**config.mk**
```make
export PLATFORM = ihp-sg13g2
export DESIGN_NAME = period_meter
export DESIGN_NICKNAME = d
export VERILOG_FILES = /design/src/rtl/period_meter_pkg.sv /design/src/rtl/sync_edge_detect.sv /design/src/rtl/period_meter.sv
export SDC_FILE = /design/constraint.sdc
export NUM_CORES = 1
export LEC_CHECK = 0
export BUFFER_PORTS_ARGS = -buffer_cell sg13g2_buf_2
export CAP_MARGIN = 30
export CORE_ASPECT_RATIO = 0.7
export CORE_MARGIN = 25
export CORE_UTILIZATION = 32
export CTS_CLUSTER_DIAMETER = 60
export DETAILED_ROUTE_END_ITERATION = 8
export GPL_TIMING_DRIVEN = 0
export SLEW_MARGIN = 10
export SYNTH_ARGS = -nofsm -noshare
export SYNTH_HDL_FRONTEND = slang
export SYNTH_SLANG_ARGS = --single-unit
```
**constraint.sdc**
```tcl
create_clock -name clk -period 2.3 [get_ports clk]
set_input_delay 0.23 -clock clk [delete_from_list [all_inputs] [get_ports clk]]
set_output_delay 0.23 -clock clk [all_outputs]
set_load 0.05 [all_outputs]
```
**src/rtl/period_meter_pkg.sv**
```systemverilog
// Shared definitions for the period meter: FSM state encoding and the
// default widths that line up with the divider counters.
package period_meter_pkg;

  typedef enum logic [0:0] {
    ST_IDLE = 1'b0,
    ST_MEAS = 1'b1
  } state_t;

  localparam int DEF_CNT_W   = 28;
  localparam int DEF_TIMEOUT = 2**27;

endpackage

```
**src/rtl/sync_edge_detect.sv**
```systemverilog
// Multi-flop synchronizer followed by a history flop; emits the synchronized
// level and single-cycle rise/fall pulses.
module sync_edge_detect
  import period_meter_pkg::*;
#(
  parameter int SYNC_STAGES = 2
) (
  input  logic clk,
  input  logic reset,
  input  logic sig_in,
  output logic level,
  output logic rise,
  output logic fall
);

  logic [SYNC_STAGES-1:0] chain;
  logic                   hist;

  always_ff @(posedge clk) begin
    if (reset) begin
      chain <= '0;
      hist  <= 1'b0;
    end else begin
      chain <= {chain[SYNC_STAGES-2:0], sig_in};
      hist  <= chain[SYNC_STAGES-1];
    end
  end

  assign level = chain[SYNC_STAGES-1];
  assign rise  = level & ~hist;
  assign fall  = ~level & hist;

endmodule

```
**src/rtl/period_meter.sv**
```systemverilog
// Measures period and high time of a slow signal in clk cycles, with a
// timeout when no rising edge arrives for TIMEOUT cycles.
module period_meter
  import period_meter_pkg::*;
#(
  parameter int CNT_W       = DEF_CNT_W,
  parameter int SYNC_STAGES = 2,
  parameter int TIMEOUT     = DEF_TIMEOUT
) (
  input  logic             clk,
  input  logic             reset,
  input  logic             sig_in,
  output logic [CNT_W-1:0] period,
  output logic [CNT_W-1:0] high_time,
  output logic             valid,
  output logic             timeout,
  output logic             locked
);

  localparam logic [CNT_W-1:0] TO_VAL = CNT_W'(TIMEOUT);

  logic             level;
  logic             rise;
  logic             fall;
  logic [CNT_W-1:0] cnt;
  logic             cnt_at_to;
  logic [CNT_W-1:0] hi_cap;
  logic [CNT_W-1:0] hi_cap_nx;
  logic [CNT_W-1:0] period_nx;
  logic [CNT_W-1:0] high_time_nx;
  logic             valid_nx;
  logic             timeout_nx;
  logic             locked_nx;
  state_t           state;
  state_t           state_nx;

  sync_edge_detect #(.SYNC_STAGES(SYNC_STAGES)) u_sync (
    .clk    (clk),
    .reset  (reset),
    .sig_in (sig_in),
    .level  (level),
    .rise   (rise),
    .fall   (fall)
  );

  assign cnt_at_to = (cnt == TO_VAL);

  // Cycle counter: restarts at 1 on every rise so it equals the rise-to-rise distance.
  always_ff @(posedge clk) begin
    if (reset) begin
      cnt <= '0;
    end else if (rise) begin
      cnt <= CNT_W'(1);
    end else if (cnt_at_to) begin
      cnt <= cnt;
    end else begin
      cnt <= cnt + CNT_W'(1);
    end
  end

  // Next-state and next-output decode; a rise always takes priority over timeout.
  always_comb begin
    state_nx     = state;
    hi_cap_nx    = hi_cap;
    period_nx    = period;
    high_time_nx = high_time;
    valid_nx     = 1'b0;
    timeout_nx   = timeout;
    locked_nx    = locked;
    case (state)
      ST_IDLE: begin
        if (rise) begin
          state_nx   = ST_MEAS;
          timeout_nx = 1'b0;
        end else if (cnt_at_to) begin
          timeout_nx = 1'b1;
        end else begin
          state_nx = ST_IDLE;
        end
      end
      ST_MEAS: begin
        if (rise) begin
          period_nx    = cnt;
          high_time_nx = hi_cap;
          valid_nx     = 1'b1;
          locked_nx    = 1'b1;
          timeout_nx   = 1'b0;
        end else if (cnt_at_to) begin
          timeout_nx = 1'b1;
          locked_nx  = 1'b0;
          state_nx   = ST_IDLE;
        end else if (fall) begin
          hi_cap_nx = cnt;
        end else begin
          state_nx = ST_MEAS;
        end
      end
      default: begin
        state_nx = ST_IDLE;
      end
    endcase
  end

  // State and registered outputs.
  always_ff @(posedge clk) begin
    if (reset) begin
      state     <= ST_IDLE;
      hi_cap    <= '0;
      period    <= '0;
      high_time <= '0;
      valid     <= 1'b0;
      timeout   <= 1'b0;
      locked    <= 1'b0;
    end else begin
      state     <= state_nx;
      hi_cap    <= hi_cap_nx;
      period    <= period_nx;
      high_time <= high_time_nx;
      valid     <= valid_nx;
      timeout   <= timeout_nx;
      locked    <= locked_nx;
    end
  end

endmodule

```
* Word level (Yosys, flattened, before mapping)
Cells that the tools add are included.
Word-level totals: word-level logic and storage cells 37, input bits 3, register bits 119, output and inout port bits 59
Cells by class: reduce and logical (&&, ||, !) cells 6, add/subtract/negate cells 1, mux-type cells 10, bitwise logic cells 7, equal/unequal tests 2
Operators by type and width (count):
- $add A28 B1 Y28 const B | 1
- $eq A28 B28 Y1 const B | 1
- $mux W1 | 9
- $not A1 Y1 | 5
- $reduce_and A2 Y1 | 2
- $reduce_and A4 Y1 | 1
- $reduce_or A2 Y1 | 2
- $and A1 B1 Y1 | 2
- $ne A2 B2 Y1 const B | 1
- $pmux W1 S2 | 1
- $reduce_bool A2 Y1 | 1

* Depth between registers and ports, before layout
Gate-level depths: netlist of run 1.
depth after elaboration 4, depth in mapped cells 8, mapped depth without buffers 5

* Cells and area by module
Synthesis of run 1 repeated with hierarchy kept, for this count alone.
Second synthesis, totals: cell total of the unflattened synthesis 565, area, all modules 9712.5 µm²
By module, submodules not included:
- period_meter | times used 1, seq. area each 5682.7 µm², area each 9502.0 µm², cells each 556
- sync_edge_detect | times used 1, seq. area each 147.0 µm², area each 210.5 µm², cells each 9

* Worst setup path after synthesis of run 1
OpenSTA, ideal clock, no wires.
path type flip-flop to flip-flop, start reg cnt[0], end reg cnt[17], arrival 1.072 ns, library setup time 0.124 ns, clock period less this slack 1.196 ns, required time 2.176 ns, path slack 1.104 ns, stages on the path, launching flop included 9, path buffers 3, cell sequence dfrbpq_1 buf_4 nand4_1 buf_2 or4_1 buf_1 nor4_1 xnor2_1 nor2_1
On the way: longest elaborated chain between the ends 1, elaborated cells on any way between the ends 2, those cells by class add/sub (1); eq/ne (1)
RTL lines:
- start, declared | line period_meter.sv:25 | logic [CNT_W-1:0] cnt;
- start signal, assigned | line period_meter.sv:55 | cnt <= cnt;
- start signal, assigned | line period_meter.sv:57 | cnt <= cnt + CNT_W'(1);
- $add A28 B1 Y28 / $eq A28 B28 Y1 (equally long branches) | line period_meter.sv:57, period_meter.sv:46
Several ways; a longest one is shown, not always the timed one. A chain may end at the register's enable or synchronous reset.

* Final worst setup path of run 1
start reg cnt[4], end reg hi_cap[22]
On the way: longest elaborated chain between the ends 3
RTL lines:
- $eq A28 B28 Y1 | line period_meter.sv:46 | assign cnt_at_to = (cnt == TO_VAL);
- $not A1 Y1 (no line)
- $reduce_and A4 Y1 (no line)
- end signal, assigned | line period_meter.sv:116 | hi_cap <= hi_cap_nx;
- end, declared | line period_meter.sv:27 | logic [CNT_W-1:0] hi_cap;
No other way between the ends.

==> results of run 1 <==
## power by group
part	switching (mW)	internal, mW
Sequential	0.00246	2.81
Clock	0.823	2.07
Combinational	0.0675	0.0197
## metal layers
layer / up-vias / track usage / share of wire
Metal2: 1948 / 0.128 / 0.50
Metal3: 43 / 0.104 / 0.49
Metal1: 2379 / - / -
Metal5: - / 0 / 0.00019
Metal4: 2 / 0.000256 / 0.012
## worst register-to-register path, stage by stage, from the launching register on
cell and delay [ns]:
dfrbpq_1 0.20, inv_1 0.14, nand4_1 0.25, nor4_2 0.33
or3_1 0.17, buf_4 0.09, buf_1 0.20, buf_8 0.14
buf_1 0.18, o21ai_1 0.11
## final timing paths
check,startpoint,to,slack (ns)
max,cnt[4],hi_cap[22],0.35
min,reset,cnt[2],0.15
max reg2reg,cnt[4],hi_cap[22],0.35
min reg2reg,hi_cap[24],high_time[24],0.29
## synth_stat cells (all sizes together)
library cell / instances
and2: 3
nor3: 5
or3: 2
dfrbpq: 119
o21ai: 60
nand2b: 4
nor2b: 34
inv: 28
a21oi: 61
nand4: 11
nor4: 10
xnor2: 24
nand2: 119
tiehi: 1
or2: 1
nand3: 8
nand3b: 1
buf: 42
nor2: 31
or4: 1
## state kept, by name (all words and copies together) (netlist names)
name,count
state,1
cnt,28
period,28
hi_cap,28
locked,1
high_time,28
valid,1
timeout,1
u_sync.chain,2
u_sync.hist,1
## cell type report
| cell class | count | area (um2) |
|---|---|---|
| fillers | 1852 | 16800 |
| flip-flops and latches | 119 | 5830 |
| multi-input cells | 375 | 3340 |
| clock buffers | 49 | 1500 |
| tie cells | 119 | 864 |
| repair buffers | 98 | 831 |
| plain buffers | 42 | 374 |
| inverters | 28 | 152 |
| clock inverters | 9 | 49.0 |
## cells by family (layout without fill, tap and decap cells)
logic type / Yosys count / in the layout / share of synthesized area
AND/OR/NAND/NOR: 230 / 230 / 0.195
AO/OA/AOI/OAI: 121 / 121 / 0.113
flip-flops: 119 / 119 / 0.601
buffers and inverters: 70 / 226 / 0.0542
XOR/XNOR: 24 / 24 / 0.0359
other: 1 / 119 / 0.000748
## per-stage QoR
step	instances	cell area, um2	worst slack, ns	utilization
floorplan	683	10600	1.10	-
global placement	744	11100	0.781	0.373
detailed placement	780	11400	0.408	0.382
CTS	839	12900	0.353	0.434
global route	839	12900	0.160	0.434
finish	839	12900	0.354	0.434
==> results.yml, run 1 <==
hold_path:
  hold_class: "in2reg"
  holdPathStages: 4
clock_tree:
  clkLatencyLatePin_ns: 0.37
  cts_tree: "done"
  holdBufCountCts: 1
  post_cts_resized: 0
  cts_buffer_depth: 3
  ctsHtreeMaxLevel: 5
  cts_sinks: 119
  postCtsSetupBuffers: 0
  numCtsBuffers: 49
  root_buffer: "buf_8"
  cts.clk_slew.worst_paths_ns: 0.02
detailed_routing:
  drc_errors: 0
  metal3_length_um: 10400
  wl_metal4_um: 267
  wl_um: 21400
  drt-vias-per-instance: 5.21
  drtAntennaViolNets: 0
  wirelength_metal2_um: 10700
  drt_iter0_drc: 152
  dr.pass1.iters: 4
  vias: 4372
  routedWlPerCell_um: 25.5
cells_and_area:
  final_cell_mix: "nand2_1, dfrbpq_1, tiehi, buf_2, buf_1"
  area_growth_syn_to_layout_pct: 33.4
  antenna_cells: 0
  drive_gt1_frac: 0.149
  fin_nets: 835
logic_synthesis:
  yosysTopAreaCell: "dfrbpq_1"
  ys_seq_area_frac: 0.601
  avgSynthCellArea_um2: 17.2
  yosys_warnings: 1
  synth_area_um2: 9700
  synth_top_cell_area_share: 0.601
  synthCells: 565
  synthTopCellsByArea: "dfrbpq_1, nand2_1, a21oi_1, o21ai_1, xnor2_1"
  synth_cell_types: 24
  ys_ff_latch: 119
worst_setup_path:
  worstSetupPathType: "reg2reg"
  cp_slowest_cell: "nor4_2"
  cp_max_fo: 8
  timing.critical_path.mode_cell: "buf_1"
  cp_cell_sequence: "inv_1 -> nand4_1 -> nor4_2 -> or3_1 -> buf_4 -> buf_1 -> buf_8 -> buf_1 -> o21ai_1"
  start_kind: "flip-flop"
  critPathCaptureType: "flip-flop"
  cp_slowest_stage_delay_ns: 0.33
  crit_buf_inv: 5
  crit_family: "simple AND/OR/NAND/NOR gates"
  crit_arrival_ns: 2.18
  cp.required_ns: 2.53
  rr_worst_depth: 9
  worstSetupPathDepth: 9
global_route:
  grt_antenna_before_repair: 0
  grt_overflow: 0
  grt_pass1_vias: 4739
  grt_usage: 0.0576
  grt_max_degree: 17
  grt_pass1_wl_um: 32800
die:
  rows: 38
  die_area_um2: 50500
  ios: 62
  core_area_um2: 29800
  start_util: 0.326
  die_w_um: 258
  nWellTaps: 0
  fp.dieH_um: 196
place:
  place_congestion: 0.512
  dpl.hpwl_um: 16400
  io_buffer_count: 61
timing:
  worst_pin_slew_ns: 0.304
  tns_ns: 0
  final-max-slew-violation-count: 0
  post-route-period-util: 0.846
  holdWs_ns: 0.151
  rsz0062_at_grt: "no"
  drv_fanout: 1
  fmax_ghz: 0.514
  hold_viol_final: 0
  min_period_ns: 1.95
  clock_skew_ns: 0.0128
  relSlewSlack: 0.879
  setup_viol: 0
power:
  p_total_mw: 5.80
  max-vdd-ir-drop_mv: 5.96
  p_leak_nw: 1120
  powerDensity_nw_per_um2: 448
status:
  violations: "max-fanout violations"
  status: "finished, violations left"
flow_run:
  cap_violations: 0
Power figures use the tool's default switching activity.
==> run 2: changes to the inputs <==
ABC_AREA = 1   (was unset)
clock period = 1.9 ns   (was 2.3 ns; I/O delays follow)
==> run 2 against run 1 <==
The run still ends with max-fanout violations unresolved. Largest cell class unchanged. Cell count fell by 2.7%. Clock power increased by 21%. Register-to-register slack worse by 0.12 ns. Hold slack better by 0.11 ns. Die area is 3.2% lower. Setup slack worse by 0.12 ns. Total power grew 22%. Critical endpoint is now hi_cap[18]. Global-route usage down 0.21 points. First-iteration DRC count is 8.6% lower. Flip-flop and latch count is the same. Synthesized area down 4.1%.
==> results.yml, run 2 <==
logic_synthesis:
  synth_top_cell_area_share: 0.627
  synth_cell_types: 23
  yosys_warnings: 1
  synth_common_cells: "dfrbpq_1, nor2_1, inv_1"
  synthCells: 546
  yosysTopAreaCell: "dfrbpq_1"
  ys_ff_latch: 119
  synthFlopType: "dfrbpq_1"
  yosys.cell_count.top_type: "dfrbpq_1"
  ys_seq_area_frac: 0.627
  synthTopCellsByArea: "dfrbpq_1, a21oi_1, nor2_1, o21ai_1, nor3_1"
  synth_area_um2: 9300
  avgSynthCellArea_um2: 17.0
worst_setup_path:
  critPathCaptureType: "flip-flop"
  worstSetupPathType: "reg2reg"
  start_kind: "flip-flop"
  cp.required_ns: 2.12
  crit_arrival_ns: 1.89
  crit_start: "cnt[0]"
  r2r-start: "cnt[0]"
  cp_max_fo: 8
place:
  place_congestion: 0.509
  place_inst: 754
  dpl.hpwl_um: 15400
  placed_cell_area_um2: 10900
  io_buffer_count: 60
die:
  ios: 62
  fp.dieH_um: 193
  start_util: 0.328
  nWellTaps: 0
  die_area_um2: 48900
  die_w_um: 254
  core_area_um2: 28400
  rows: 37
hold_path:
  worstHoldStart: "u_sync.chain[0]"
  hold_class: "reg2reg"
timing:
  final-max-slew-violation-count: 0
  relSlewSlack: 0.879
  post-route-period-util: 0.878
  rsz0062_at_grt: "no"
  setup_viol: 0
  min_period_ns: 1.67
  worst_pin_slew_ns: 0.304
  holdWs_ns: 0.261
  hold_viol_final: 0
  tns_ns: 0
  fmax_ghz: 0.600
  clock_skew_ns: 0.0156
  drv_fanout: 1
status:
  status: "finished, violations left"
  violations: "max-fanout violations"
detailed_routing:
  drtAntennaViolNets: 0
  wl_um: 19900
  routedWlPerCell_um: 24.4
  drc_errors: 0
  drt_iter0_drc: 139
  drt-vias-per-instance: 5.03
  dr.pass1.iters: 4
  vias: 4105
power:
  power.internal_mw: 5.97
  max-vdd-ir-drop_mv: 8.50
  pwr-share-comb: 0.021
  seq_power_share: 0.486
  powerDensity_nw_per_um2: 564
  clockPowerShare: 0.493
  p_leak_nw: 1060
  p_total_mw: 7.09
  p_sw_frac: 0.157
  switchingPower_mw: 1.12
global_route:
  grt_overflow: 0
  busiest_layer: "Metal2"
  grt_pass1_vias: 4481
  use_metal3: 0.105
  grt_pass1_wl_um: 30500
  grt_usage: 0.0555
  grt_max_degree: 17
  grt_use_metal4: 0
  grt_antenna_before_repair: 0
  metal2_usage: 0.117
cells_and_area:
  fin_area_um2: 12600
  area_growth_syn_to_layout_pct: 35.1
  fin_nets: 812
  stdcell_count: 816
  drive_gt1_frac: 0.165
  antenna_cells: 0
  final_cell_mix: "dfrbpq_1, tiehi, nor2_1, inv_1, a21oi_1"
clock_tree:
  cts_tree: "done"
  cts_buffer_depth: 3
  clkLatencyLatePin_ns: 0.37
  root_buffer: "buf_8"
  cts.clk_slew.worst_paths_ns: 0.02
  ctsHtreeMaxLevel: 5
  numCtsBuffers: 49
  cts_sinks: 119
flow_run:
  cap_violations: 0
==> run 2: stage by stage <==
| step | util | worst slack (ns) |
|---|---|---|
| 2_1_floorplan | - | 0.709 |
| 3_3_place_gp | 0.377 | 0.347 |
| 3_5_place_dp | 0.385 | -0.0822 |
| 4_1_cts | 0.441 | 0.0300 |
| 5_1_grt | 0.443 | 0.0226 |
| 6_report | 0.443 | 0.232 |
==> run 2: layer usage <==
| layer | wire [um] | vias to the layer above |
|---|---|---|
| Metal5 | 0 | - |
| Metal4 | 119 | 0 |
| Metal3 | 10400 | 38 |
| Metal2 | 9440 | 1764 |
| Metal1 | - | 2303 |
==> run 2: final cells by class <==
type	instances	area, um2
flip-flops and latches	119	5830
fillers	1721	15800
inverters	75	410
plain buffers	29	274
tie cells	119	864
clock inverters	9	49.0
repair buffers	94	824
clock buffers	49	1500
multi-input cells	322	2820
==> run 2: critical path: stages (launching register included) <==
cell	delay [ns]
dfrbpq_1	0.26
nor4_2	0.18
nand4_1	0.21
nor2b_2	0.13
nor2_1	0.07
nand2_1	0.08
buf_8	0.09
buf_4	0.12
buf_8	0.09
buf_2	0.10
nor2_1	0.06
nor3_1	0.12
==> run 2: worst paths after layout <==
| path | endpoint | slack [ns] | depth (start not counted) |
|---|---|---|---|
| setup / recovery | hi_cap[18] | 0.23 | 11 |
| hold reg to reg | u_sync.chain[1] | 0.26 | 1 |
| setup reg to reg | hi_cap[18] | 0.23 | 11 |
| hold / removal | u_sync.chain[1] | 0.26 | 1 |
==> run 2: cell families (layout without fill, tap and decap cells) <==
group                  after synthesis  after routing  share of synthesized area
other                                1            119                   0.000780
DFF                                119            119                      0.627
and+or+nand+nor                    193            193                      0.173
buffers and inverters              104            256                     0.0735
AOI/OAI and AO/OA                  129            129                      0.126
==> run 2: power groups by stage <==
stage / logic [mW] / registers (mW) / clock network, mW
3_3_place_gp: 0.131 / 3.47 / 0
6_report: 0.147 / 3.44 / 3.49
2_1_floorplan: 0.0721 / 3.49 / 0
5_1_grt: 0.166 / 3.45 / 3.66
4_1_cts: 0.144 / 3.44 / 3.52
3_5_place_dp: 0.140 / 3.47 / 0
==> run 2: timing repair <==
| item | CTS | global route |
|---|---|---|
| resized for setup | 2 | 8 |
| pin swaps | 1 | 1 |
| endpoints found under the setup margin | 16 | 21 |
| hold buffers | 2 | 0 |
| setup buffers | 0 | 2 |
| hold endpoints to repair | 2 | 0 |
==> run 3: changes to the inputs <==
CORE_ASPECT_RATIO = 1.2   (was 0.7)
==> run 3 against run 2 <==
Critical path type unchanged. Cell area decreased by 0.36%. The run still ends with max-fanout violations unresolved. Register-to-register slack got worse by 0.07 ns. Die area decreased by 0.41%. Sequential power about the same. Total power decreased by 0.23%. Largest power group unchanged. Clock power about the same. Clock skew decreased by 0.0098 ns. Wire length decreased by 3.9%.
==> results.yml, run 3 (same netlist as run 2, synthesis figures left out) <==
clock_tree:
  cts_buffer_depth: 3
  cts_tree: "done"
  ctsHtreeMaxLevel: 5
  cts_sinks: 119
  clkLatencyLatePin_ns: 0.37
  numCtsBuffers: 49
  root_buffer: "buf_8"
  cts.clk_slew.worst_paths_ns: 0.02
global_route:
  grt_antenna_before_repair: 0
  grt_pass1_wl_um: 29600
  grt_max_degree: 17
  grt_overflow: 0
  grt_usage: 0.0546
  grt_pass1_vias: 4378
status:
  status: "finished, violations left"
  violations: "max-fanout violations"
place:
  pre_cts_slack_ns: -0.00779
  place_congestion: 0.498
  io_buffer_count: 60
  dpl.hpwl_um: 14800
timing:
  worst_pin_slew_ns: 0.279
  relSlewSlack: 0.889
  finalWorstSetupSlack_ns: 0.167
  min_period_ns: 1.73
  drv_fanout: 1
  clock_skew_ns: 0.00582
  setup_viol: 0
  holdWs_ns: 0.260
  fmax_ghz: 0.577
  hold_viol_final: 0
  final-max-slew-violation-count: 0
  post-route-period-util: 0.912
  rsz0062_at_grt: "no"
die:
  ios: 62
  fp.dieH_um: 237
  rows: 49
  die_area_um2: 48700
  nWellTaps: 0
  start_util: 0.324
  core_area_um2: 28700
  die_w_um: 206
detailed_routing:
  dr.pass1.iters: 4
  drc_errors: 0
  drt-vias-per-instance: 5.25
  wl_um: 19200
  drtAntennaViolNets: 0
  drt_iter0_drc: 239
  routedWlPerCell_um: 23.5
  vias: 4276
worst_setup_path:
  crit_start: "cnt[6]"
  start_kind: "flip-flop"
  rr_worst_depth: 11
  cp.required_ns: 2.12
  critPathCaptureType: "flip-flop"
  r2r-start: "cnt[6]"
  worstSetupPathType: "reg2reg"
  cp_max_fo: 8
  crit_arrival_ns: 1.95
cells_and_area:
  n_fill_cell: 1765
  post-route-util: 0.436
  multi_input_area_um2: 2790
  ff_latch_area_um2: 5830
  area_growth_syn_to_layout_pct: 34.6
  drive_gt1_frac: 0.161
  antenna_cells: 0
  fin_nets: 810
  final_cell_mix: "dfrbpq_1, tiehi, nor2_1, inv_1, a21oi_1"
hold_path:
  hold_class: "reg2reg"
  holdPathStages: 1
  worstHoldStart: "u_sync.chain[0]"
flow_run:
  cap_violations: 0
power:
  p_leak_nw: 1080
  max-vdd-ir-drop_mv: 5.30
  powerDensity_nw_per_um2: 565
## run 3: worst paths after layout
kind | endpoint | slack (ns)
worst max-delay path | hi_cap[21] | 0.17
worst min register to register | u_sync.chain[1] | 0.26
worst max register to register | hi_cap[21] | 0.17
worst min-delay path | u_sync.chain[1] | 0.26
## run 3: through the flow
step | cell area [um2] | power (mW) | std cells | setup TNS (ns)
after floorplan | 10200 | 3.56 | 664 | 0
after global placement | 10700 | 3.60 | 724 | 0
after detailed placement | 10900 | 3.61 | 754 | -0.00779
after CTS | 12500 | 7.10 | 814 | 0
after global routing | 12500 | 7.26 | 814 | 0
final | 12500 | 7.07 | 814 | 0
## run 3: final cells by class
cell class,count,area share
Multi-Input combinational cell,322,0.223
Timing Repair Buffer,92,0.0639
Buffer,29,0.0219
Sequential cell,119,0.465
Tie cell,119,0.0690
Inverter,75,0.0327
Clock inverter,9,0.00391
Clock buffer,49,0.120
## run 3: where the power goes
part	switching [mW]	internal (mW)
Clock	0.977	2.50
Sequential	0.0121	3.43
Combinational	0.112	0.0343
## run 3: metal layers
metal | vias up | GRT usage | wire length (um)
Metal1 | 2303 | - | -
Metal2 | 1868 | 0.148 | 10700
Metal3 | 105 | 0.0783 | 7670
Metal4 | 0 | 0.000366 | 788
Metal5 | - | 0 | 0
## run 3: critical path, cell delays in order (launching register included)
cell and delay [ns]:
dfrbpq_1 0.22, nor4_1 0.22, nand4_1 0.24, nor2b_2 0.12
nor2_1 0.07, nand2_1 0.08, buf_8 0.09, buf_2 0.13
buf_8 0.10, buf_2 0.11, nor2_1 0.06, nor3_1 0.14
## run 3: what timing repair did
action	in CTS	in global routing
gates cloned	0	0
endpoints found under the hold margin	2	0
setup endpoints to repair	4	16
setup buffers	0	0
resized for setup	1	4
hold buffers	2	0
